Note: the PDK is modified. The flow below ran on IHP SG13G2 with a modified .lib file, in which the cells' delays, pin capacitances and power were randomly rescaled. The results are therefore not those of the original IHP SG13G2. The other PDK files (.lef, .gds, wire RC) are unchanged.

[config.mk]
export PLATFORM = ihp-sg13g2
export DESIGN_NAME = uart_tx_cfg
export DESIGN_NICKNAME = d
export VERILOG_FILES = /design/src/rtl/uart_pkg.sv /design/src/rtl/uart_baud_gen.sv /design/src/rtl/uart_tx_cfg.sv
export SDC_FILE = /design/constraint.sdc
export NUM_CORES = 1
export LEC_CHECK = 0
export BUFFER_PORTS_ARGS = -buffer_cell sg13g2_buf_2
export CORE_MARGIN = 20
export CORE_UTILIZATION = 50
export DETAILED_ROUTE_END_ITERATION = 8
export LIB_FILES = /design/modified/sg13g2_stdcell_typ_1p20V_25C.lib
export PLACE_DENSITY = 0.7
export SLEW_MARGIN = 20
export SYNTH_ARGS = -nofsm -noshare
export SYNTH_HDL_FRONTEND = slang
export SYNTH_SLANG_ARGS = --single-unit
export TNS_END_PERCENT = 1
[constraint.sdc]
create_clock -name clk -period 2.56 [get_ports clk]
set_input_delay 0.512 -clock clk [delete_from_list [all_inputs] [get_ports clk]]
set_output_delay 0.512 -clock clk [all_outputs]
set_load 0.03 [all_outputs]
[src/rtl/uart_pkg.sv]
// rtl/uart_pkg.sv - shared state type, parity modes and frame helper for the UART transmitter
package uart_pkg;

  typedef enum logic [2:0] {
    S_IDLE,
    S_START,
    S_DATA,
    S_PARITY,
    S_STOP
  } tx_state_t;

  localparam int PAR_NONE = 0;
  localparam int PAR_EVEN = 1;
  localparam int PAR_ODD  = 2;

  // Number of bit periods in one frame: start + payload + optional parity + stop bits.
  function automatic int frame_bits(input int data_bits, input int parity, input int stop_bits);
    return 1 + data_bits + ((parity != PAR_NONE) ? 1 : 0) + stop_bits;
  endfunction

endpackage

[src/rtl/uart_baud_gen.sv]
// rtl/uart_baud_gen.sv - bit-period counter producing an end-of-bit tick
module uart_baud_gen #(
  parameter int CLKS_PER_BIT = 10416
) (
  input  logic clk,
  input  logic reset,
  input  logic clr,
  output logic tick
);

  localparam int CNT_W = $clog2(CLKS_PER_BIT);
  localparam logic [CNT_W-1:0] LAST = CNT_W'(CLKS_PER_BIT - 1);

  logic [CNT_W-1:0] cnt;

  generate
    if (CLKS_PER_BIT < 2 || CLKS_PER_BIT > 65535) begin : g_bad_clks
      $error("uart_baud_gen: CLKS_PER_BIT out of range 2..65535");
    end
  endgenerate

  // Count 0..CLKS_PER_BIT-1 and wrap; clr holds the count at zero so a new bit starts aligned.
  always_ff @(posedge clk) begin
    if (reset || clr) begin
      cnt <= '0;
    end else if (cnt == LAST) begin
      cnt <= '0;
    end else begin
      cnt <= cnt + CNT_W'(1);
    end
  end

  assign tick = (cnt == LAST) && !clr;

endmodule

[src/rtl/uart_tx_cfg.sv]
// rtl/uart_tx_cfg.sv - configurable UART transmitter with ready/valid payload input
module uart_tx_cfg
  import uart_pkg::*;
#(
  parameter int CLKS_PER_BIT = 10416,
  parameter int DATA_BITS    = 8,
  parameter int PARITY       = 0,
  parameter int STOP_BITS    = 1
) (
  input  logic                 clk,
  input  logic                 reset,
  input  logic                 tx_valid,
  input  logic [DATA_BITS-1:0] tx_data,
  output logic                 tx_ready,
  output logic                 TxD,
  output logic                 tx_busy,
  output logic                 tx_done
);

  localparam int BIT_W = $clog2(DATA_BITS + 1);
  localparam logic [BIT_W-1:0] LAST_BIT = BIT_W'(DATA_BITS - 1);
  localparam logic LAST_STOP = (STOP_BITS == 2);
  localparam logic ODD_PAR = (PARITY == PAR_ODD);
  localparam int FRAME_BITS = frame_bits(DATA_BITS, PARITY, STOP_BITS);

  generate
    if (DATA_BITS < 5 || DATA_BITS > 9 ||
        (PARITY != PAR_NONE && PARITY != PAR_EVEN && PARITY != PAR_ODD) ||
        (STOP_BITS != 1 && STOP_BITS != 2) ||
        FRAME_BITS > 13) begin : g_bad_params
      $error("uart_tx_cfg: illegal DATA_BITS, PARITY or STOP_BITS");
    end
  endgenerate

  tx_state_t            state;
  logic [DATA_BITS-1:0] shift;
  logic [BIT_W-1:0]     bit_idx;
  logic                 stop_idx;
  logic                 par_bit;
  logic                 tick;
  logic                 baud_clr;
  logic                 accept;

  assign accept   = tx_valid && tx_ready;
  // Counter is held clear while idle, so the acceptance edge starts the start bit at count zero.
  assign baud_clr = (state == S_IDLE);

  uart_baud_gen #(
    .CLKS_PER_BIT(CLKS_PER_BIT)
  ) u_baud (
    .clk  (clk),
    .reset(reset),
    .clr  (baud_clr),
    .tick (tick)
  );

  // Frame sequencer; every output is registered and the line is driven to the next bit on each tick.
  always_ff @(posedge clk) begin
    if (reset) begin
      state    <= S_IDLE;
      TxD      <= 1'b1;
      tx_ready <= 1'b1;
      tx_busy  <= 1'b0;
      tx_done  <= 1'b0;
      shift    <= '0;
      bit_idx  <= '0;
      stop_idx <= 1'b0;
      par_bit  <= 1'b0;
    end else begin
      tx_done <= 1'b0;
      case (state)
        S_IDLE: begin
          TxD <= 1'b1;
          if (accept) begin
            state    <= S_START;
            TxD      <= 1'b0;
            tx_ready <= 1'b0;
            tx_busy  <= 1'b1;
            shift    <= tx_data;
            bit_idx  <= '0;
            stop_idx <= 1'b0;
            par_bit  <= (^tx_data) ^ ODD_PAR;
          end
        end
        S_START: begin
          if (tick) begin
            state <= S_DATA;
            TxD   <= shift[0];
          end
        end
        S_DATA: begin
          if (tick) begin
            if (bit_idx == LAST_BIT) begin
              if (PARITY != PAR_NONE) begin
                state <= S_PARITY;
                TxD   <= par_bit;
              end else begin
                state <= S_STOP;
                TxD   <= 1'b1;
              end
            end else begin
              bit_idx <= bit_idx + BIT_W'(1);
              shift   <= {1'b0, shift[DATA_BITS-1:1]};
              TxD     <= shift[1];
            end
          end
        end
        S_PARITY: begin
          if (tick) begin
            state <= S_STOP;
            TxD   <= 1'b1;
          end
        end
        S_STOP: begin
          if (tick) begin
            if (stop_idx == LAST_STOP) begin
              state    <= S_IDLE;
              TxD      <= 1'b1;
              tx_ready <= 1'b1;
              tx_busy  <= 1'b0;
              tx_done  <= 1'b1;
            end else begin
              stop_idx <= 1'b1;
            end
          end
        end
        default: begin
          state    <= S_IDLE;
          TxD      <= 1'b1;
          tx_ready <= 1'b1;
          tx_busy  <= 1'b0;
        end
      endcase
    end
  end

endmodule

[ihp-sg13g2_excerpts/config.mk]
# From ihp-sg13g2/config.mk (excerpt)
# The design's config.mk overrides what is set with ?=.
export DONT_USE_CELLS += \
sg13g2_lgcp_1 \
sg13g2_sighold \
sg13g2_slgcp_1 \
sg13g2_dfrbp_2
export IO_PLACER_V ?= Metal2
export IO_PLACER_H ?= Metal3
export MIN_ROUTING_LAYER    ?= Metal2
export MAX_ROUTING_LAYER    ?= Metal5
[ihp-sg13g2_excerpts/tech.lef]
# From ihp-sg13g2/lef/sg13g2_tech.lef (excerpt)
LAYER Metal1
  TYPE ROUTING ;
  DIRECTION HORIZONTAL ;
  PITCH 0.42 ;
  WIDTH 0.16 ;
END Metal1
LAYER Metal2
  TYPE ROUTING ;
  DIRECTION VERTICAL ;
  PITCH 0.48 ;
  WIDTH 0.20 ;
END Metal2
LAYER Metal3
  TYPE ROUTING ;
  DIRECTION HORIZONTAL ;
  PITCH 0.42 ;
  WIDTH 0.20 ;
END Metal3
LAYER Metal4
  TYPE ROUTING ;
  DIRECTION VERTICAL ;
  PITCH 0.48 ;
  WIDTH 0.20 ;
END Metal4
LAYER Metal5
  TYPE ROUTING ;
  DIRECTION HORIZONTAL ;
  PITCH 0.42 ;
  WIDTH 0.20 ;
END Metal5
# From ihp-sg13g2/lef/sg13g2_stdcell.lef (excerpt)
SITE CoreSite
  CLASS CORE ;
  SIZE 0.48 BY 3.78 ;
END CoreSite
[ihp-sg13g2_excerpts/setRC.tcl]
# From ihp-sg13g2/setRC.tcl (excerpt)
# kohm/um and pF/um, for estimates until the routed wires are extracted.
set_layer_rc -layer Metal2 -resistance 2.53519E-03 -capacitance 1.69121E-04
set_layer_rc -layer Metal3 -resistance 1.54329E-03 -capacitance 1.82832E-04
set_layer_rc -layer Metal4 -resistance 6.31424E-04 -capacitance 1.66454E-04
set_layer_rc -layer Metal5 -resistance 6.84051E-04 -capacitance 8.57431E-05
set_wire_rc -signal -resistance 2.07259E-03 -capacitance 1.73072E-04
set_wire_rc -clock -resistance 2.48603E-03 -capacitance 1.44812E-04
[ihp-sg13g2_excerpts/modified/cells.lib]
/* modified .lib (not the original values) */
/* An excerpt, not the whole library; the values are the modified ones that the flow read. It holds,
   for a selection of cell families, the type with the most instances after synthesis (run 1). It
   also covers part of the worst setup path after layout (run 1). Some of that path's arcs have
   their delay table, with only the index points near the path's slews and loads. Where several
   tables fit an arc's edges, the slowest sets its delay; tables that set no delay on this path are
   left out. Further tables are examples, with their first few index points only. Other cells,
   attributes and tables are omitted. */
/* /design/modified/sg13g2_stdcell_typ_1p20V_25C.lib (modified) */
library (sg13g2_stdcell_typ_1p20V_25C) {
  delay_model : table_lookup;
  capacitive_load_unit (1,pf);
  leakage_power_unit : "1pW";
  time_unit : "1ns";
  voltage_unit : "1V";
  nom_voltage : 1.2;
  power_lut_template (POWER_7x7ds1) {
    variable_1 : input_transition_time;
    variable_2 : total_output_net_capacitance;
  }
  lu_table_template (TIMING_DELAY_7x7ds1) {
    variable_1 : input_net_transition;
    variable_2 : total_output_net_capacitance;
  }
  power_lut_template (passive_POWER_7x1ds1) {
    variable_1 : input_transition_time;
  }
  cell (sg13g2_a21oi_1) {
    area : 9.072;
    cell_leakage_power : 109.898;
    pin (Y) {
      direction : "output";
      function : "!((A1*A2)+B1)";
    }
    pin (A1) {
      direction : "input";
      capacitance : 0.00334545;
    }
    pin (A2) {
      direction : "input";
      capacitance : 0.00338493;
    }
    pin (B1) {
      direction : "input";
      capacitance : 0.0031949;
    }
  }
  cell (sg13g2_a21oi_2) {
    area : 14.5152;
    pin (Y) {
      direction : "output";
      function : "!((A1*A2)+B1)";
      timing () {
        related_pin : "A2";
        timing_sense : negative_unate;
        timing_type : combinational;
        cell_fall (TIMING_DELAY_7x7ds1) {
          index_1 ("0.0966, 0.174");
          index_2 ("0.001, 0.0468");
          values ( \
            "0.0432813, 0.110447", \
            "0.0545811, 0.130775" \
          );
        }
      }
    }
    pin (A1) {
      direction : "input";
      capacitance : 0.00645247;
    }
    pin (A2) {
      direction : "input";
      capacitance : 0.00674911;
    }
    pin (B1) {
      direction : "input";
      capacitance : 0.00626052;
    }
  }
  cell (sg13g2_and2_1) {
    area : 9.072;
    cell_leakage_power : 149.995;
    pin (X) {
      direction : "output";
      function : "(A*B)";
      timing () {
        related_pin : "A";
        timing_sense : positive_unate;
        timing_type : combinational;
        cell_rise (TIMING_DELAY_7x7ds1) {
          index_1 ("0.0186, 0.0966, 0.174");
          index_2 ("0.001, 0.0234");
          values ( \
            "0.0470712, 0.0959082", \
            "0.0699259, 0.119454", \
            "0.0849238, 0.135038" \
          );
        }
      }
    }
    pin (A) {
      direction : "input";
      capacitance : 0.0022883;
    }
    pin (B) {
      direction : "input";
      capacitance : 0.00228251;
    }
  }
  cell (sg13g2_buf_1) {
    area : 7.2576;
    cell_leakage_power : 146.722;
    pin (X) {
      direction : "output";
      function : "A";
      timing () {
        related_pin : "A";
        timing_sense : positive_unate;
        timing_type : combinational;
        cell_rise (TIMING_DELAY_7x7ds1) {
          index_1 ("0.0966, 0.174, 0.3294");
          index_2 ("0.0234, 0.039");
          values ( \
            "0.134305, 0.173588", \
            "0.153701, 0.192909", \
            "0.182434, 0.221567" \
          );
        }
      }
    }
    pin (A) {
      direction : "input";
      capacitance : 0.00201442;
    }
  }
  cell (sg13g2_dfrbpq_1) {
    area : 48.9888;
    cell_leakage_power : 439.044;
    pin (Q) {
      direction : "output";
      function : "IQ";
      timing () {
        related_pin : "CLK";
        timing_sense : non_unate;
        timing_type : rising_edge;
        cell_rise (TIMING_DELAY_7x7ds1) {
          index_1 ("0.0186, 0.0966");
          index_2 ("0.001, 0.0234, 0.039");
          values ( \
            "0.171943, 0.243712, 0.291359", \
            "0.213271, 0.285672, 0.333447" \
          );
        }
      }
    }
    pin (CLK) {
      direction : "input";
      capacitance : 0.00240962;
      internal_power () {
        rise_power (passive_POWER_7x1ds1) {
          index_1 ("0.0186, 0.0966");
          values ( \
            "0.0125934, 0.012153" \
          );
        }
      }
    }
    pin (D) {
      direction : "input";
      capacitance : 0.00123507;
    }
    pin (RESET_B) {
      direction : "input";
      capacitance : 0.00442539;
    }
    ff (IQ,IQN) {
      clear : "RESET_B'";
      clocked_on : "CLK";
      next_state : "D";
    }
  }
  cell (sg13g2_inv_1) {
    area : 5.4432;
    cell_leakage_power : 51.6626;
    pin (Y) {
      direction : "output";
      function : "!(A)";
      timing () {
        related_pin : "A";
        timing_sense : negative_unate;
        timing_type : combinational;
        cell_rise (TIMING_DELAY_7x7ds1) {
          index_1 ("0.0186, 0.0966");
          index_2 ("0.001, 0.0234");
          values ( \
            "0.0148066, 0.0611258", \
            "0.02868, 0.0917129" \
          );
        }
      }
    }
    pin (A) {
      direction : "input";
      capacitance : 0.00212191;
    }
  }
  cell (sg13g2_mux2_1) {
    area : 18.144;
    cell_leakage_power : 167.511;
    pin (X) {
      direction : "output";
      function : "(!S*A0)+(S*A1)";
      timing () {
        related_pin : "S";
        timing_sense : negative_unate;
        timing_type : combinational;
        when : "(A0 * !A1)";
        cell_fall (TIMING_DELAY_7x7ds1) {
          index_1 ("0.0966, 0.174");
          index_2 ("0.001, 0.0234");
          values ( \
            "0.0997554, 0.138038", \
            "0.112094, 0.150309" \
          );
        }
      }
    }
    pin (A0) {
      direction : "input";
      capacitance : 0.00230786;
    }
    pin (A1) {
      direction : "input";
      capacitance : 0.00239423;
    }
    pin (S) {
      direction : "input";
      capacitance : 0.00419176;
    }
  }
  cell (sg13g2_nand2_1) {
    area : 7.2576;
    cell_leakage_power : 54.4346;
    pin (Y) {
      direction : "output";
      function : "!(A*B)";
      internal_power () {
        related_pin : "B";
        rise_power (POWER_7x7ds1) {
          index_1 ("0.0186, 0.0966, 0.174");
          index_2 ("0.001, 0.0234, 0.039");
          values ( \
            "0.00195651, 0.00210449, 0.00207974", \
            "0.0018035, 0.00196796, 0.00197317", \
            "0.00192019, 0.0019061, 0.00194332" \
          );
        }
      }
    }
    pin (A) {
      direction : "input";
      capacitance : 0.00277049;
    }
    pin (B) {
      direction : "input";
      capacitance : 0.002859;
    }
  }
  cell (sg13g2_nand4_1) {
    area : 10.8864;
    pin (Y) {
      direction : "output";
      function : "!(A*B*C*D)";
      timing () {
        related_pin : "B";
        timing_sense : negative_unate;
        timing_type : combinational;
        cell_fall (TIMING_DELAY_7x7ds1) {
          index_1 ("0.0966, 0.174");
          index_2 ("0.001, 0.0234");
          values ( \
            "0.0660311, 0.191233", \
            "0.0785645, 0.211885" \
          );
        }
      }
    }
    pin (A) {
      direction : "input";
      capacitance : 0.00275619;
    }
    pin (B) {
      direction : "input";
      capacitance : 0.00288993;
    }
    pin (C) {
      direction : "input";
      capacitance : 0.00290791;
    }
    pin (D) {
      direction : "input";
      capacitance : 0.00287937;
    }
  }
  cell (sg13g2_nor2_1) {
    area : 7.2576;
    cell_leakage_power : 57.2172;
    pin (Y) {
      direction : "output";
      function : "!(A+B)";
      internal_power () {
        related_pin : "B";
        rise_power (POWER_7x7ds1) {
          index_1 ("0.0186, 0.0966");
          index_2 ("0.001, 0.0234");
          values ( \
            "0.00300584, 0.00356805", \
            "0.00289359, 0.00322721" \
          );
        }
      }
    }
    pin (A) {
      direction : "input";
      capacitance : 0.0031319;
    }
    pin (B) {
      direction : "input";
      capacitance : 0.00300663;
    }
  }
  cell (sg13g2_nor4_2) {
    area : 21.7728;
    pin (Y) {
      direction : "output";
      function : "!(A+B+C+D)";
      timing () {
        related_pin : "C";
        timing_sense : negative_unate;
        timing_type : combinational;
        cell_rise (TIMING_DELAY_7x7ds1) {
          index_1 ("0.174, 0.3294");
          index_2 ("0.001, 0.0468");
          values ( \
            "0.108796, 0.346041", \
            "0.127743, 0.386889" \
          );
        }
      }
    }
    pin (A) {
      direction : "input";
      capacitance : 0.00593165;
    }
    pin (B) {
      direction : "input";
      capacitance : 0.00588867;
    }
    pin (C) {
      direction : "input";
      capacitance : 0.00584222;
    }
    pin (D) {
      direction : "input";
      capacitance : 0.00569999;
    }
  }
  cell (sg13g2_o21ai_1) {
    area : 9.072;
    cell_leakage_power : 163.366;
    pin (Y) {
      direction : "output";
      function : "!((A1+A2)*B1)";
      timing () {
        related_pin : "A1";
        timing_sense : negative_unate;
        timing_type : combinational;
        cell_rise (TIMING_DELAY_7x7ds1) {
          index_1 ("0.0186, 0.0966, 0.174");
          index_2 ("0.001, 0.0234");
          values ( \
            "0.0675099, 0.225863", \
            "0.0963018, 0.258592", \
            "0.115023, 0.286603" \
          );
        }
      }
    }
    pin (A1) {
      direction : "input";
      capacitance : 0.00242752;
    }
    pin (A2) {
      direction : "input";
      capacitance : 0.00240523;
    }
    pin (B1) {
      direction : "input";
      capacitance : 0.00231093;
    }
  }
  cell (sg13g2_or2_1) {
    area : 9.072;
    cell_leakage_power : 80.4265;
    pin (X) {
      direction : "output";
      function : "(A+B)";
      timing () {
        related_pin : "A";
        timing_sense : positive_unate;
        timing_type : combinational;
        cell_rise (TIMING_DELAY_7x7ds1) {
          index_1 ("0.0186, 0.0966, 0.174");
          index_2 ("0.001, 0.0234, 0.039");
          values ( \
            "0.0332564, 0.0721812, 0.0978067", \
            "0.0551829, 0.0944165, 0.120073", \
            "0.0693232, 0.10907, 0.134702" \
          );
        }
      }
    }
    pin (A) {
      direction : "input";
      capacitance : 0.00214781;
    }
    pin (B) {
      direction : "input";
      capacitance : 0.00199849;
    }
  }
  cell (sg13g2_tiehi) {
    area : 7.2576;
    cell_leakage_power : 45.8722;
    pin (L_HI) {
      direction : "output";
      function : "1";
    }
  }
  cell (sg13g2_xor2_1) {
    area : 14.5152;
    cell_leakage_power : 225.477;
    pin (X) {
      direction : "output";
      function : "(A^B)";
      timing () {
        related_pin : "A";
        timing_sense : non_unate;
        timing_type : combinational;
        cell_rise (TIMING_DELAY_7x7ds1) {
          index_1 ("0.0186, 0.0966");
          index_2 ("0.001, 0.0234, 0.039");
          values ( \
            "0.0616625, 0.2002, 0.295085", \
            "0.0917066, 0.234955, 0.330148" \
          );
        }
      }
    }
    pin (A) {
      direction : "input";
      capacitance : 0.00476857;
    }
    pin (B) {
      direction : "input";
      capacitance : 0.00426256;
    }
  }
}
Results with the modified .lib:
### Use of the excerpt's cells after synthesis (run 1)

Instances and area:

| library cell | count | total area (um2) |
|---|---|---|
| dfrbpq_1 | 33 | 1616.6 |
| nand2_1 | 29 | 210.5 |
| nor2_1 | 24 | 174.2 |
| a21oi_1 | 13 | 117.9 |
| o21ai_1 | 11 | 99.8 |
| mux2_1 | 9 | 163.3 |
| xor2_1 | 8 | 116.1 |
| nand4_1 | 5 | 54.4 |
| buf_1 | 5 | 36.3 |
| or2_1 | 4 | 36.3 |
| inv_1 | 4 | 21.8 |
| and2_1 | 3 | 27.2 |
| nor4_2 | 2 | 43.5 |
| a21oi_2 | 1 | 14.5 |
| tiehi | 1 | 7.3 |
| other types (17) | 48 | 522.5 |
| total | 200 | 3262.3 |

### Worst setup path after layout (run 1), arc by arc

Loads are pin plus wire capacitance. Wire resistance can move a delay away from a plain table lookup.

| start of the path | value |
|---|---|
| kind | register to register |
| clock arrival at the launching flip-flop | 0.1854 ns |

Arcs:

| library cell | arc | transitions | wire delay to the input (ns) | input slew (ns) | load (pF) | cell delay (ns) |
|---|---|---|---|---|---|---|
| dfrbpq_1 | CLK to Q | rise to rise | 0.0000 | 0.0317 | 0.0232 | 0.2498 |
| nand4_1 | B to Y | rise to fall | 0.0004 | 0.1103 | 0.0215 | 0.1839 |
| nor4_2 | C to Y | fall to rise | 0.0003 | 0.1791 | 0.0170 | 0.1923 |
| a21oi_2 | A2 to Y | rise to fall | 0.0002 | 0.1706 | 0.0148 | 0.0768 |
| nor2_2 | B to Y | fall to rise | 0.0002 | 0.0508 | 0.0263 | 0.1010 |
| buf_1 | A to X | rise to rise | 0.0002 | 0.1031 | 0.0272 | 0.1452 |
| mux2_1 | S to X | rise to fall | 0.0003 | 0.1052 | 0.0043 | 0.1068 |

| end of the path | value |
|---|---|
| arrival | 1.2427 ns |
| required time | 2.6258 ns |
| path slack | 1.3831 ns |

Results with the modified .lib:
==> flow_summary.html, run 1 <==
<table>
<tr><th>Metric</th><th>Value</th></tr>
<tr><th colspan="2">CTS</th></tr>
<tr><td>Hold-fix buffer count after cts</td><td>0</td></tr>
<tr><td>Post-CTS Resized</td><td>0</td></tr>
<tr><td>Count of H-tree levels built during CTS</td><td>3</td></tr>
<tr><td>Clock transition at path regs</td><td>0.04 ns</td></tr>
<tr><td>Bufs on Longest Clock Path</td><td>2</td></tr>
<tr><td>Clock tree from TritonCTS</td><td>done</td></tr>
<tr><td>Source-to-sink clock delay at the later pin of the worst-skew pair</td><td>0.19 ns</td></tr>
<tr><td>Number of clock buffers inserted by TritonCTS</td><td>9</td></tr>
<tr><td>Post-CTS setup repair buffer count</td><td>0</td></tr>
<tr><td>Clock tree sinks</td><td>33</td></tr>
<tr><td>Cell at the root of the clock tree</td><td>sg13g2_buf_4</td></tr>
<tr><th colspan="2">Critical path</th></tr>
<tr><td>Worst path required time</td><td>2.63 ns</td></tr>
<tr><td>Critical path's largest stage delay</td><td>0.25 ns</td></tr>
<tr><td>Path type of the worst setup path</td><td>flip-flop to flip-flop</td></tr>
<tr><td>Slowest cell on the critical path</td><td>sg13g2_dfrbpq_1</td></tr>
<tr><td>Crit-path max FO</td><td>5</td></tr>
<tr><td>Kind of cell adding the most delay to the critical path</td><td>simple AND/OR/NAND/NOR gates</td></tr>
<tr><td>Data arrival time at the worst-slack endpoint</td><td>1.24 ns</td></tr>
<tr><td>Count of buffering cells on the critical path with inverters included</td><td>1</td></tr>
<tr><td>Category of the worst setup path capture point</td><td>flip-flop</td></tr>
<tr><td>Cell chain of the critical path</td><td>nand4_1, nor4_2, a21oi_2, nor2_2, buf_1, mux2_1</td></tr>
<tr><td>Kind of start point of the critical path</td><td>flip-flop</td></tr>
<tr><th colspan="2">Global route</th></tr>
<tr><td>Number of antenna violations at the first check in global routing</td><td>0</td></tr>
<tr><td>Top Usage Layer GRT</td><td>Metal2</td></tr>
<tr><td>Global-route usage over all layers</td><td>5.19%</td></tr>
<tr><td>Metal2 Track Usage GR</td><td>13.3%</td></tr>
<tr><td>Maximum number of pins on one net before global-route repair</td><td>9</td></tr>
<tr><td>Global-route wire length before repair</td><td>8250 um</td></tr>
<tr><td>Routing usage on Metal4</td><td>0%</td></tr>
<tr><td>Routing usage on Metal3</td><td>8.13%</td></tr>
<tr><td>Vias in the first global route</td><td>1461</td></tr>
<tr><td>Global route overflow</td><td>0</td></tr>
<tr><th colspan="2">STA</th></tr>
<tr><td>Clock period minus final worst setup slack</td><td>1.18 ns</td></tr>
<tr><td>Final TNS setup</td><td>0 ns</td></tr>
<tr><td>Worst slew pin tran</td><td>0.219 ns</td></tr>
<tr><td>Number of hold violations in the final report</td><td>0</td></tr>
<tr><td>Worst Skew</td><td>0.00456 ns</td></tr>
<tr><td>Normalized max-slew margin</td><td>91.3%</td></tr>
<tr><td>Max Fclk</td><td>0.850 GHz</td></tr>
<tr><td>Worst hold slack across all endpoints</td><td>0.296 ns</td></tr>
<tr><td>Pins over their slew limit</td><td>0</td></tr>
<tr><td>Count of final setup violators</td><td>0</td></tr>
<tr><td>RSZ-0062 raised after global routing</td><td>no</td></tr>
<tr><td>Pins over their fanout limit</td><td>0</td></tr>
<tr><td>Smallest setup slack after layout</td><td>1.38 ns</td></tr>
<tr><td>Final Cycle Share</td><td>46.0%</td></tr>
<tr><th colspan="2">Place</th></tr>
<tr><td>Weighted congestion at the end of routability-driven global placement</td><td>0.488</td></tr>
<tr><td>Port Buffer Count</td><td>14</td></tr>
<tr><td>Worst slack, placed</td><td>1.23 ns</td></tr>
<tr><td>DP Wirelength</td><td>3760 um</td></tr>
<tr><th colspan="2">Detailed routing</th></tr>
<tr><td>Post-route antenna net violation count</td><td>0</td></tr>
<tr><td>Number of remaining DRC errors</td><td>0</td></tr>
<tr><td>Via total after detailed routing</td><td>1409</td></tr>
<tr><td>Drt initial violations</td><td>35</td></tr>
<tr><td>Final wirelength</td><td>4880 um</td></tr>
<tr><td>Wire length per cell</td><td>18.6 um</td></tr>
<tr><td>Drt pass-1 iters</td><td>4</td></tr>
<tr><td>Via-per-instance ratio</td><td>5.36</td></tr>
<tr><th colspan="2">Floorplanning</th></tr>
<tr><td>Die height</td><td>121 um</td></tr>
<tr><td>Die Outline Area</td><td>14600 um^2</td></tr>
<tr><td>Horiz. Die Dim</td><td>121 um</td></tr>
<tr><td>I/O pin total</td><td>15</td></tr>
<tr><td>Tapcells inserted</td><td>0</td></tr>
<tr><td>Total core area</td><td>6060 um^2</td></tr>
<tr><td>Effective utilization at floorplan</td><td>53.8%</td></tr>
<tr><td>Num rows</td><td>20</td></tr>
<tr><th colspan="2">Logic synthesis</th></tr>
<tr><td>Average cell area after synthesis</td><td>16.3 um^2</td></tr>
<tr><td>Sequential area share after synthesis</td><td>49.6%</td></tr>
<tr><td>Cells taking the most area after synthesis</td><td>sg13g2_dfrbpq_1, sg13g2_nand2_1, sg13g2_nor2_1</td></tr>
<tr><td>Syn Inst Count</td><td>200</td></tr>
<tr><td>Largest area contributor in the netlist</td><td>sg13g2_dfrbpq_1</td></tr>
<tr><td>Yosys warns</td><td>1</td></tr>
<tr><td>Number of distinct library cells after synthesis</td><td>32</td></tr>
<tr><td>Cell area after synthesis</td><td>3260 um^2</td></tr>
<tr><td>Seq cells post-synth</td><td>33</td></tr>
<tr><td>Post-synth top area share</td><td>49.6%</td></tr>
<tr><td>Flip-flop cell with the highest count after synthesis</td><td>sg13g2_dfrbpq_1</td></tr>
<tr><th colspan="2">Layout</th></tr>
<tr><td>Antenna diode count</td><td>0</td></tr>
<tr><td>Final Util</td><td>62.9%</td></tr>
<tr><td>Layout area overhead</td><td>16.8%</td></tr>
<tr><td>Layout cell share with drive strength beyond 1</td><td>14.4%</td></tr>
<tr><td>Final-stage net count</td><td>269</td></tr>
<tr><th colspan="2">Outcome</th></tr>
<tr><td>Run status</td><td>finished, final reports clean</td></tr>
<tr><th colspan="2">Min path</th></tr>
<tr><td>Worst hold path class</td><td>flip-flop to flip-flop</td></tr>
<tr><th colspan="2">Job</th></tr>
<tr><td>Max_cap viols</td><td>0</td></tr>
<tr><th colspan="2">Power</th></tr>
<tr><td>Maximum resistive drop on vdd</td><td>0.00201 V</td></tr>
<tr><td>Static leakage</td><td>0.128 uW</td></tr>
<tr><td>Pwr per Cell Area</td><td>313 nW/um^2</td></tr>
</table>
routing by layer:
metal,vias up,wire [um]
Metal5,-,15
Metal2,605,2700
Metal1,786,-
Metal4,2,41
Metal3,16,2120
worst reg2reg max path, stage delays in order (launching register included):
cell,delay [ns]
sg13g2_dfrbpq_1,0.25
sg13g2_nand4_1,0.18
sg13g2_nor4_2,0.19
sg13g2_a21oi_2,0.08
sg13g2_nor2_2,0.10
sg13g2_buf_1,0.15
sg13g2_mux2_1,0.11
kinds of logic (layout without fill, tap and decap cells):
group | Yosys count | count (layout) | share of synthesized area, %
other cells | 1 | 33 | 0.222
compound gates | 29 | 29 | 8.73
mux | 9 | 9 | 5.01
xor+xnor | 13 | 13 | 5.78
simple gates | 102 | 102 | 27.6
buf+inv | 13 | 44 | 3.06
flops | 33 | 33 | 49.6
stage by stage:
step                      cell area (um^2)  total power, uW  instances
after floorplan                       3490              898        232
after global placement                3620              916        247
after detailed placement              3620              918        247
after CTS                             3810             1200        263
after global routing                  3810             1240        263
final                                 3810             1190        263
state kept, by name, indices dropped and copies added (netlist names):
signal and count:
tx_busy 1, state 3, tx_ready 1, shift 8
tx_done 1, bit_idx 4, TxD 1, u_baud.cnt 14
Yosys cell counts (3+ instances only):
cell / count
sg13g2_dfrbpq_1: 33
sg13g2_nand2_1: 29
sg13g2_nor2_1: 24
sg13g2_a21oi_1: 13
sg13g2_nor2b_1: 11
sg13g2_o21ai_1: 11
sg13g2_mux2_1: 9
sg13g2_xor2_1: 8
sg13g2_nand3_1: 7
sg13g2_buf_1: 5
sg13g2_nand4_1: 5
sg13g2_xnor2_1: 5
sg13g2_inv_1: 4
sg13g2_nand2b_1: 4
sg13g2_or2_1: 4
sg13g2_and2_1: 3
sg13g2_buf_2: 3
sg13g2_nor3_1: 3
path summary, 6_finish.rpt:
kind                  from         end  slack, ns  cells after the start
max          u_baud.cnt[2]    shift[5]       1.38                      6
min             bit_idx[3]  bit_idx[3]       0.30                      2
max reg2reg  u_baud.cnt[2]    shift[5]       1.38                      6
min reg2reg     bit_idx[3]  bit_idx[3]       0.30                      2
placed cells by master, fill, tap and decap left out, drive strengths merged, types with 7 or more instances in the layout:
cell type	instances
nand3	7
buf	40
xor2	8
mux2	9
tiehi	33
a21oi	14
nor2b	11
nand2	31
nor2	25
dfrbpq	33
o21ai	11
power by group:
group	switching [uW]	total (uW)	internal (uW)
clock	117	284	166
sequential	7.06	828	820
combinational	42.2	82.3	40.1
layout make-up:
type,instances,area (um^2)
clock buffer,16,194
fill,325,2250
inverter,4,21.8
multi-input combinational,153,1540
sequential,33,1620
tie,33,240
timing repair buffer,24,200
No activity file was read; power rests on OpenSTA's default activity.
==> run 2, diff against run 1 <==
--- a/config.mk
+++ b/config.mk
@@ -5,12 +5,13 @@
 export SDC_FILE = /design/constraint.sdc
 export NUM_CORES = 1
 export LEC_CHECK = 0
+export ABC_AREA = 1
 export BUFFER_PORTS_ARGS = -buffer_cell sg13g2_buf_2
 export CORE_MARGIN = 20
 export CORE_UTILIZATION = 50
 export DETAILED_ROUTE_END_ITERATION = 8
 export LIB_FILES = /design/modified/sg13g2_stdcell_typ_1p20V_25C.lib
-export PLACE_DENSITY = 0.7
+export PLACE_DENSITY = 0.73
 export SLEW_MARGIN = 20
 export SYNTH_ARGS = -nofsm -noshare
 export SYNTH_HDL_FRONTEND = slang
==> constraint.sdc (replaced) <==
create_clock -name clk -period 1 [get_ports clk]
set_input_delay 0.2 -clock clk [delete_from_list [all_inputs] [get_ports clk]]
set_output_delay 0.2 -clock clk [all_outputs]
set_load 0.03 [all_outputs]
Results with the modified .lib:
==> run 2 against run 1 <==
  * Sequential cell count is the same
  * Synthesized cell count increased by 3.0%
  * Fmax grew 22%
  * Sequential share of layout area about the same
  * Global-route usage down 0.21 points
  * Register-to-register slack worse by 1.3 ns
  * Worst setup slack got worse by 1.3 ns
  * Critical endpoint is now state[0]
  * Largest power group unchanged
==> flow_summary.html, run 2 <==
<table>
<tr><th>Metric</th><th>Value</th></tr>
<tr><th colspan="2">Place</th></tr>
<tr><td>Weighted congestion at the end of routability-driven global placement</td><td>0.482 (was 0.488)</td></tr>
<tr><td>DP Wirelength</td><td>3590 um (was 3760 um)</td></tr>
<tr><td>Port Buffer Count</td><td>14 (unchanged)</td></tr>
<tr><td>Worst slack, placed</td><td>0.0322 ns (was 1.23 ns)</td></tr>
<tr><td>Placed cell count</td><td>271 (was 247)</td></tr>
<tr><th colspan="2">Critical path</th></tr>
<tr><td>Reg-to-reg slack, setup</td><td>0.04 ns (was 1.38 ns)</td></tr>
<tr><td>Category of the worst setup path capture point</td><td>flip-flop (unchanged)</td></tr>
<tr><td>Count of buffering cells on the critical path with inverters included</td><td>2 (was 1)</td></tr>
<tr><td>Cell chain of the critical path</td><td>nor2b_2, inv_2, nor2_2, nand4_1, buf_2, nand2_1, nand3_1, nand2b_1, a21oi_1 (was nand4_1, nor4_2, a21oi_2, nor2_2, buf_1, mux2_1)</td></tr>
<tr><td>Crit Reg-Reg Endpoint</td><td>state[0] (was shift[5])</td></tr>
<tr><td>Crit-path max FO</td><td>3 (was 5)</td></tr>
<tr><td>RR Startpoint</td><td>u_baud.cnt[2] (unchanged)</td></tr>
<tr><td>Worst path required time</td><td>1.06 ns (was 2.63 ns)</td></tr>
<tr><td>Kind of start point of the critical path</td><td>flip-flop (unchanged)</td></tr>
<tr><td>Critical path's largest stage delay</td><td>0.20 ns (was 0.25 ns)</td></tr>
<tr><td>Cell depth of the worst flop-to-flop path</td><td>9 (was 6)</td></tr>
<tr><td>Path type of the worst setup path</td><td>flip-flop to flip-flop (unchanged)</td></tr>
<tr><td>Data arrival time at the worst-slack endpoint</td><td>1.02 ns (was 1.24 ns)</td></tr>
<tr><td>Slowest cell on the critical path</td><td>sg13g2_dfrbpq_1 (unchanged)</td></tr>
<tr><td>Kind of cell adding the most delay to the critical path</td><td>simple AND/OR/NAND/NOR gates (unchanged)</td></tr>
<tr><th colspan="2">Min path</th></tr>
<tr><td>Cell count of the worst hold path</td><td>2 (unchanged)</td></tr>
<tr><td>Hold Path Sink</td><td>bit_idx[0] (was bit_idx[3])</td></tr>
<tr><td>Worst hold path class</td><td>primary input to flip-flop (was flip-flop to flip-flop)</td></tr>
<tr><td>Critical hold path startpoint</td><td>reset (was bit_idx[3])</td></tr>
<tr><th colspan="2">Layout</th></tr>
<tr><td>Sequential cell area</td><td>1620 um^2 (about the same)</td></tr>
<tr><td>Final Util</td><td>68.5% (was 62.9%)</td></tr>
<tr><td>Leading cell types in the layout, fill and taps excluded</td><td>sg13g2_nand2_1, sg13g2_tiehi, sg13g2_inv_1, sg13g2_dfrbpq_1, sg13g2_buf_2 (was sg13g2_dfrbpq_1, sg13g2_tiehi, sg13g2_nand2_1, sg13g2_nor2_1, sg13g2_buf_2)</td></tr>
<tr><td>Combined area of the multi-input logic cells</td><td>1210 um^2 (was 1540 um^2)</td></tr>
<tr><td>Final-stage net count</td><td>297 (was 269)</td></tr>
<tr><td>Largest register by flop count</td><td>u_baud.cnt (unchanged)</td></tr>
<tr><td>Layout cell share with drive strength beyond 1</td><td>18.9% (was 14.4%)</td></tr>
<tr><td>Layout area overhead</td><td>24.8% (was 16.8%)</td></tr>
<tr><td>Final std cells w/o fill</td><td>291 (was 263)</td></tr>
<tr><td>Biggest registers after layout</td><td>u_baud.cnt x14, shift x8, bit_idx x4 (unchanged)</td></tr>
<tr><td>Number of flip-flops under the largest register name</td><td>14 (unchanged)</td></tr>
<tr><td>Most common library cell in the layout ignoring fill and taps</td><td>sg13g2_nand2_1</td></tr>
<tr><td>Antenna diode count</td><td>0 (unchanged)</td></tr>
<tr><td>Filler cell count in the final layout</td><td>307 (was 325)</td></tr>
<tr><th colspan="2">Logic synthesis</th></tr>
<tr><td>Number of distinct library cells after synthesis</td><td>24 (was 32)</td></tr>
<tr><td>Flip-flop cell with the highest count after synthesis</td><td>sg13g2_dfrbpq_1 (unchanged)</td></tr>
<tr><td>Seq cells post-synth</td><td>33 (unchanged)</td></tr>
<tr><td>Syn Inst Count</td><td>206 (was 200)</td></tr>
<tr><td>Sequential area share after synthesis</td><td>52.8% (was 49.6%)</td></tr>
<tr><td>Cells taking the most area after synthesis</td><td>sg13g2_dfrbpq_1, sg13g2_nand2_1, sg13g2_inv_1 (was sg13g2_dfrbpq_1, sg13g2_nand2_1, sg13g2_nor2_1)</td></tr>
<tr><td>Largest area contributor in the netlist</td><td>sg13g2_dfrbpq_1 (unchanged)</td></tr>
<tr><td>Cell area after synthesis</td><td>3060 um^2 (was 3260 um^2)</td></tr>
<tr><td>Library cell with the highest instance count after synthesis</td><td>sg13g2_nand2_1 (was sg13g2_dfrbpq_1)</td></tr>
<tr><td>Post-synth top area share</td><td>52.8% (was 49.6%)</td></tr>
<tr><td>Yosys warns</td><td>1 (unchanged)</td></tr>
<tr><td>Leading cell types by count after synthesis</td><td>sg13g2_nand2_1, sg13g2_dfrbpq_1, sg13g2_inv_1 (was sg13g2_dfrbpq_1, sg13g2_nand2_1, sg13g2_nor2_1)</td></tr>
<tr><td>Average cell area after synthesis</td><td>14.9 um^2 (was 16.3 um^2)</td></tr>
<tr><th colspan="2">STA</th></tr>
<tr><td>Normalized max-slew margin</td><td>93.0% (was 91.3%)</td></tr>
<tr><td>Worst slew pin tran</td><td>0.176 ns (was 0.219 ns)</td></tr>
<tr><td>Worst hold slack across all endpoints</td><td>0.141 ns (was 0.296 ns)</td></tr>
<tr><td>Pins over their slew limit</td><td>0 (unchanged)</td></tr>
<tr><td>Worst Skew</td><td>0.00325 ns (was 0.00456 ns)</td></tr>
<tr><td>Number of hold violations in the final report</td><td>0 (unchanged)</td></tr>
<tr><td>Smallest setup slack after layout</td><td>0.0373 ns (was 1.38 ns)</td></tr>
<tr><td>Clock period minus final worst setup slack</td><td>0.963 ns (was 1.18 ns)</td></tr>
<tr><td>Pins over their fanout limit</td><td>0 (unchanged)</td></tr>
<tr><td>Count of final setup violators</td><td>0 (unchanged)</td></tr>
<tr><td>Final Cycle Share</td><td>96.3% (was 46.0%)</td></tr>
<tr><td>RSZ-0062 raised after global routing</td><td>yes (was no)</td></tr>
<tr><td>Max Fclk</td><td>1.04 GHz (was 0.850 GHz)</td></tr>
<tr><th colspan="2">Detailed routing</th></tr>
<tr><td>Via-per-instance ratio</td><td>4.93 (was 5.36)</td></tr>
<tr><td>Drt initial violations</td><td>87 (was 35)</td></tr>
<tr><td>Final wirelength</td><td>4630 um (was 4880 um)</td></tr>
<tr><td>Number of remaining DRC errors</td><td>0 (unchanged)</td></tr>
<tr><td>Drt pass-1 iters</td><td>4 (unchanged)</td></tr>
<tr><td>Post-route antenna net violation count</td><td>0 (unchanged)</td></tr>
<tr><td>Wire length per cell</td><td>15.9 um (was 18.6 um)</td></tr>
<tr><td>Via total after detailed routing</td><td>1434 (was 1409)</td></tr>
<tr><th colspan="2">Floorplanning</th></tr>
<tr><td>Total core area</td><td>5580 um^2 (was 6060 um^2)</td></tr>
<tr><td>Num rows</td><td>19 (was 20)</td></tr>
<tr><td>Effective utilization at floorplan</td><td>54.8% (was 53.8%)</td></tr>
<tr><td>Die Outline Area</td><td>14000 um^2 (was 14600 um^2)</td></tr>
<tr><td>I/O pin total</td><td>15 (unchanged)</td></tr>
<tr><td>Tapcells inserted</td><td>0 (unchanged)</td></tr>
<tr><td>Die height</td><td>118 um (was 121 um)</td></tr>
<tr><td>Horiz. Die Dim</td><td>118 um (was 121 um)</td></tr>
<tr><th colspan="2">Power</th></tr>
<tr><td>Switching share of power</td><td>23.1% (was 14.0%)</td></tr>
<tr><td>Share of total power in sequential cells</td><td>55.6% (was 69.3%)</td></tr>
<tr><td>Clock group share of total power</td><td>15.4% (was 23.8%)</td></tr>
<tr><td>Pwr per Cell Area</td><td>1210 nW/um^2 (was 313 nW/um^2)</td></tr>
<tr><td>Combinational fraction of design power</td><td>29.0% (was 6.9%)</td></tr>
<tr><td>P_int</td><td>3560 uW (was 1030 uW)</td></tr>
<tr><td>Net load switching power</td><td>1070 uW (was 167 uW)</td></tr>
<tr><td>Maximum resistive drop on vdd</td><td>0.0127 V (was 0.00201 V)</td></tr>
<tr><td>Static leakage</td><td>0.105 uW (was 0.128 uW)</td></tr>
<tr><th colspan="2">CTS</th></tr>
<tr><td>Source-to-sink clock delay at the later pin of the worst-skew pair</td><td>0.19 ns (about the same)</td></tr>
<tr><td>Clock transition at path regs</td><td>0.03 ns (was 0.04 ns)</td></tr>
<tr><td>Bufs on Longest Clock Path</td><td>2 (unchanged)</td></tr>
<tr><td>Number of clock buffers inserted by TritonCTS</td><td>9 (unchanged)</td></tr>
<tr><td>Clock tree sinks</td><td>33 (unchanged)</td></tr>
<tr><td>Hold-fix buffer count after cts</td><td>0 (unchanged)</td></tr>
<tr><td>Clock tree from TritonCTS</td><td>done (unchanged)</td></tr>
<tr><td>Cell at the root of the clock tree</td><td>sg13g2_buf_4 (unchanged)</td></tr>
<tr><td>Count of H-tree levels built during CTS</td><td>3 (unchanged)</td></tr>
<tr><th colspan="2">Global route</th></tr>
<tr><td>Global-route wire length before repair</td><td>7620 um (was 8250 um)</td></tr>
<tr><td>Global-route usage over all layers</td><td>4.98% (was 5.19%)</td></tr>
<tr><td>Global route overflow</td><td>0 (unchanged)</td></tr>
<tr><td>Vias in the first global route</td><td>1412 (was 1461)</td></tr>
<tr><td>Number of antenna violations at the first check in global routing</td><td>0 (unchanged)</td></tr>
<tr><td>Maximum number of pins on one net before global-route repair</td><td>9 (unchanged)</td></tr>
<tr><th colspan="2">Outcome</th></tr>
<tr><td>Run status</td><td>finished, final reports clean (unchanged)</td></tr>
<tr><th colspan="2">Job</th></tr>
<tr><td>Max_cap viols</td><td>0 (unchanged)</td></tr>
</table>
## run 2: changes by cell type after synthesis, moves of 4 or more
cell / change
sg13g2_xnor2_1: -5
sg13g2_nand2_1: +5
sg13g2_nand3_1: +9
sg13g2_o21ai_1: +7
sg13g2_inv_1: +29
sg13g2_xor2_1: -8
sg13g2_or2_1: -4
sg13g2_mux2_1: -9
sg13g2_nor2_1: -11
## run 2: what timing repair did
item / CTS / global route
setup buffers: 0 / 4
endpoints found under the setup margin: 0 / 19
resized for setup: 0 / 12
## run 2: kinds of logic (layout without fill, tap and decap cells)
| group | count (synthesis) | in the layout | share of synthesized area [%] |
|---|---|---|---|
| other cells | 1 | 33 | 0.237 |
| flops | 33 | 33 | 52.8 |
| compound gates | 33 | 33 | 10.1 |
| buf+inv | 38 | 91 | 7.70 |
| simple gates | 101 | 101 | 29.2 |
## run 2: metrics by stage
stage / power, uW / instance area, um^2 / setup TNS [ns]
2_1_floorplan: 3490 / 3290 / 0
3_3_place_gp: 3750 / 3550 / 0
3_5_place_dp: 3770 / 3550 / 0
4_1_cts: 4490 / 3740 / 0
5_1_grt: 4870 / 3820 / -0.155
6_report: 4630 / 3820 / 0
## run 2: metal layers
metal	vias to the layer above	global-route usage (%)	routed length [um]
Metal5	-	0	0
Metal2	593	13.1	2570
Metal3	22	7.49	1920
Metal1	819	-	-
Metal4	0	0	136
## run 2: final cells by class
cell class              count  area share, %
clock buffers              16           5.08
inverters                  35           5.27
multi-input cells         134           31.8
flip-flops and latches     33           42.4
tie cells                  33           6.26
repair buffers             40           9.21
## run 2: worst max path at each step
stage / startpoint / to / slack [ns] / depth (start not counted)
3_5_place_dp: u_baud.cnt[2] / u_baud.cnt[12] / 0.03 / 10
3_3_place_gp: u_baud.cnt[1] / state[0] / 0.04 / 10
2_1_floorplan: tx_ready / bit_idx[1] / 0.06 / 9
6_report: u_baud.cnt[2] / state[0] / 0.04 / 9
4_1_cts: u_baud.cnt[2] / shift[3] / 0.02 / 10
5_1_grt: u_baud.cnt[2] / u_baud.cnt[12] / -0.03 / 9
## run 2: worst register-to-register path, stage delays in order (launching register included)
cell and delay [ns]:
sg13g2_dfrbpq_1 0.20, sg13g2_nor2b_2 0.11, sg13g2_inv_2 0.03, sg13g2_nor2_2 0.04, sg13g2_nand4_1 0.11, sg13g2_buf_2 0.10, sg13g2_nand2_1 0.03, sg13g2_nand3_1 0.08
sg13g2_nand2b_1 0.07, sg13g2_a21oi_1 0.05
## run 2: power groups by stage
stage               Sequential [uW]  Combinational, uW  Clock (uW)
global route                   2600               1480         792
floorplan                      2600                886           0
global placement               2580               1170           0
finish                         2570               1340         713
detailed placement             2590               1190           0
CTS                            2570               1190         737
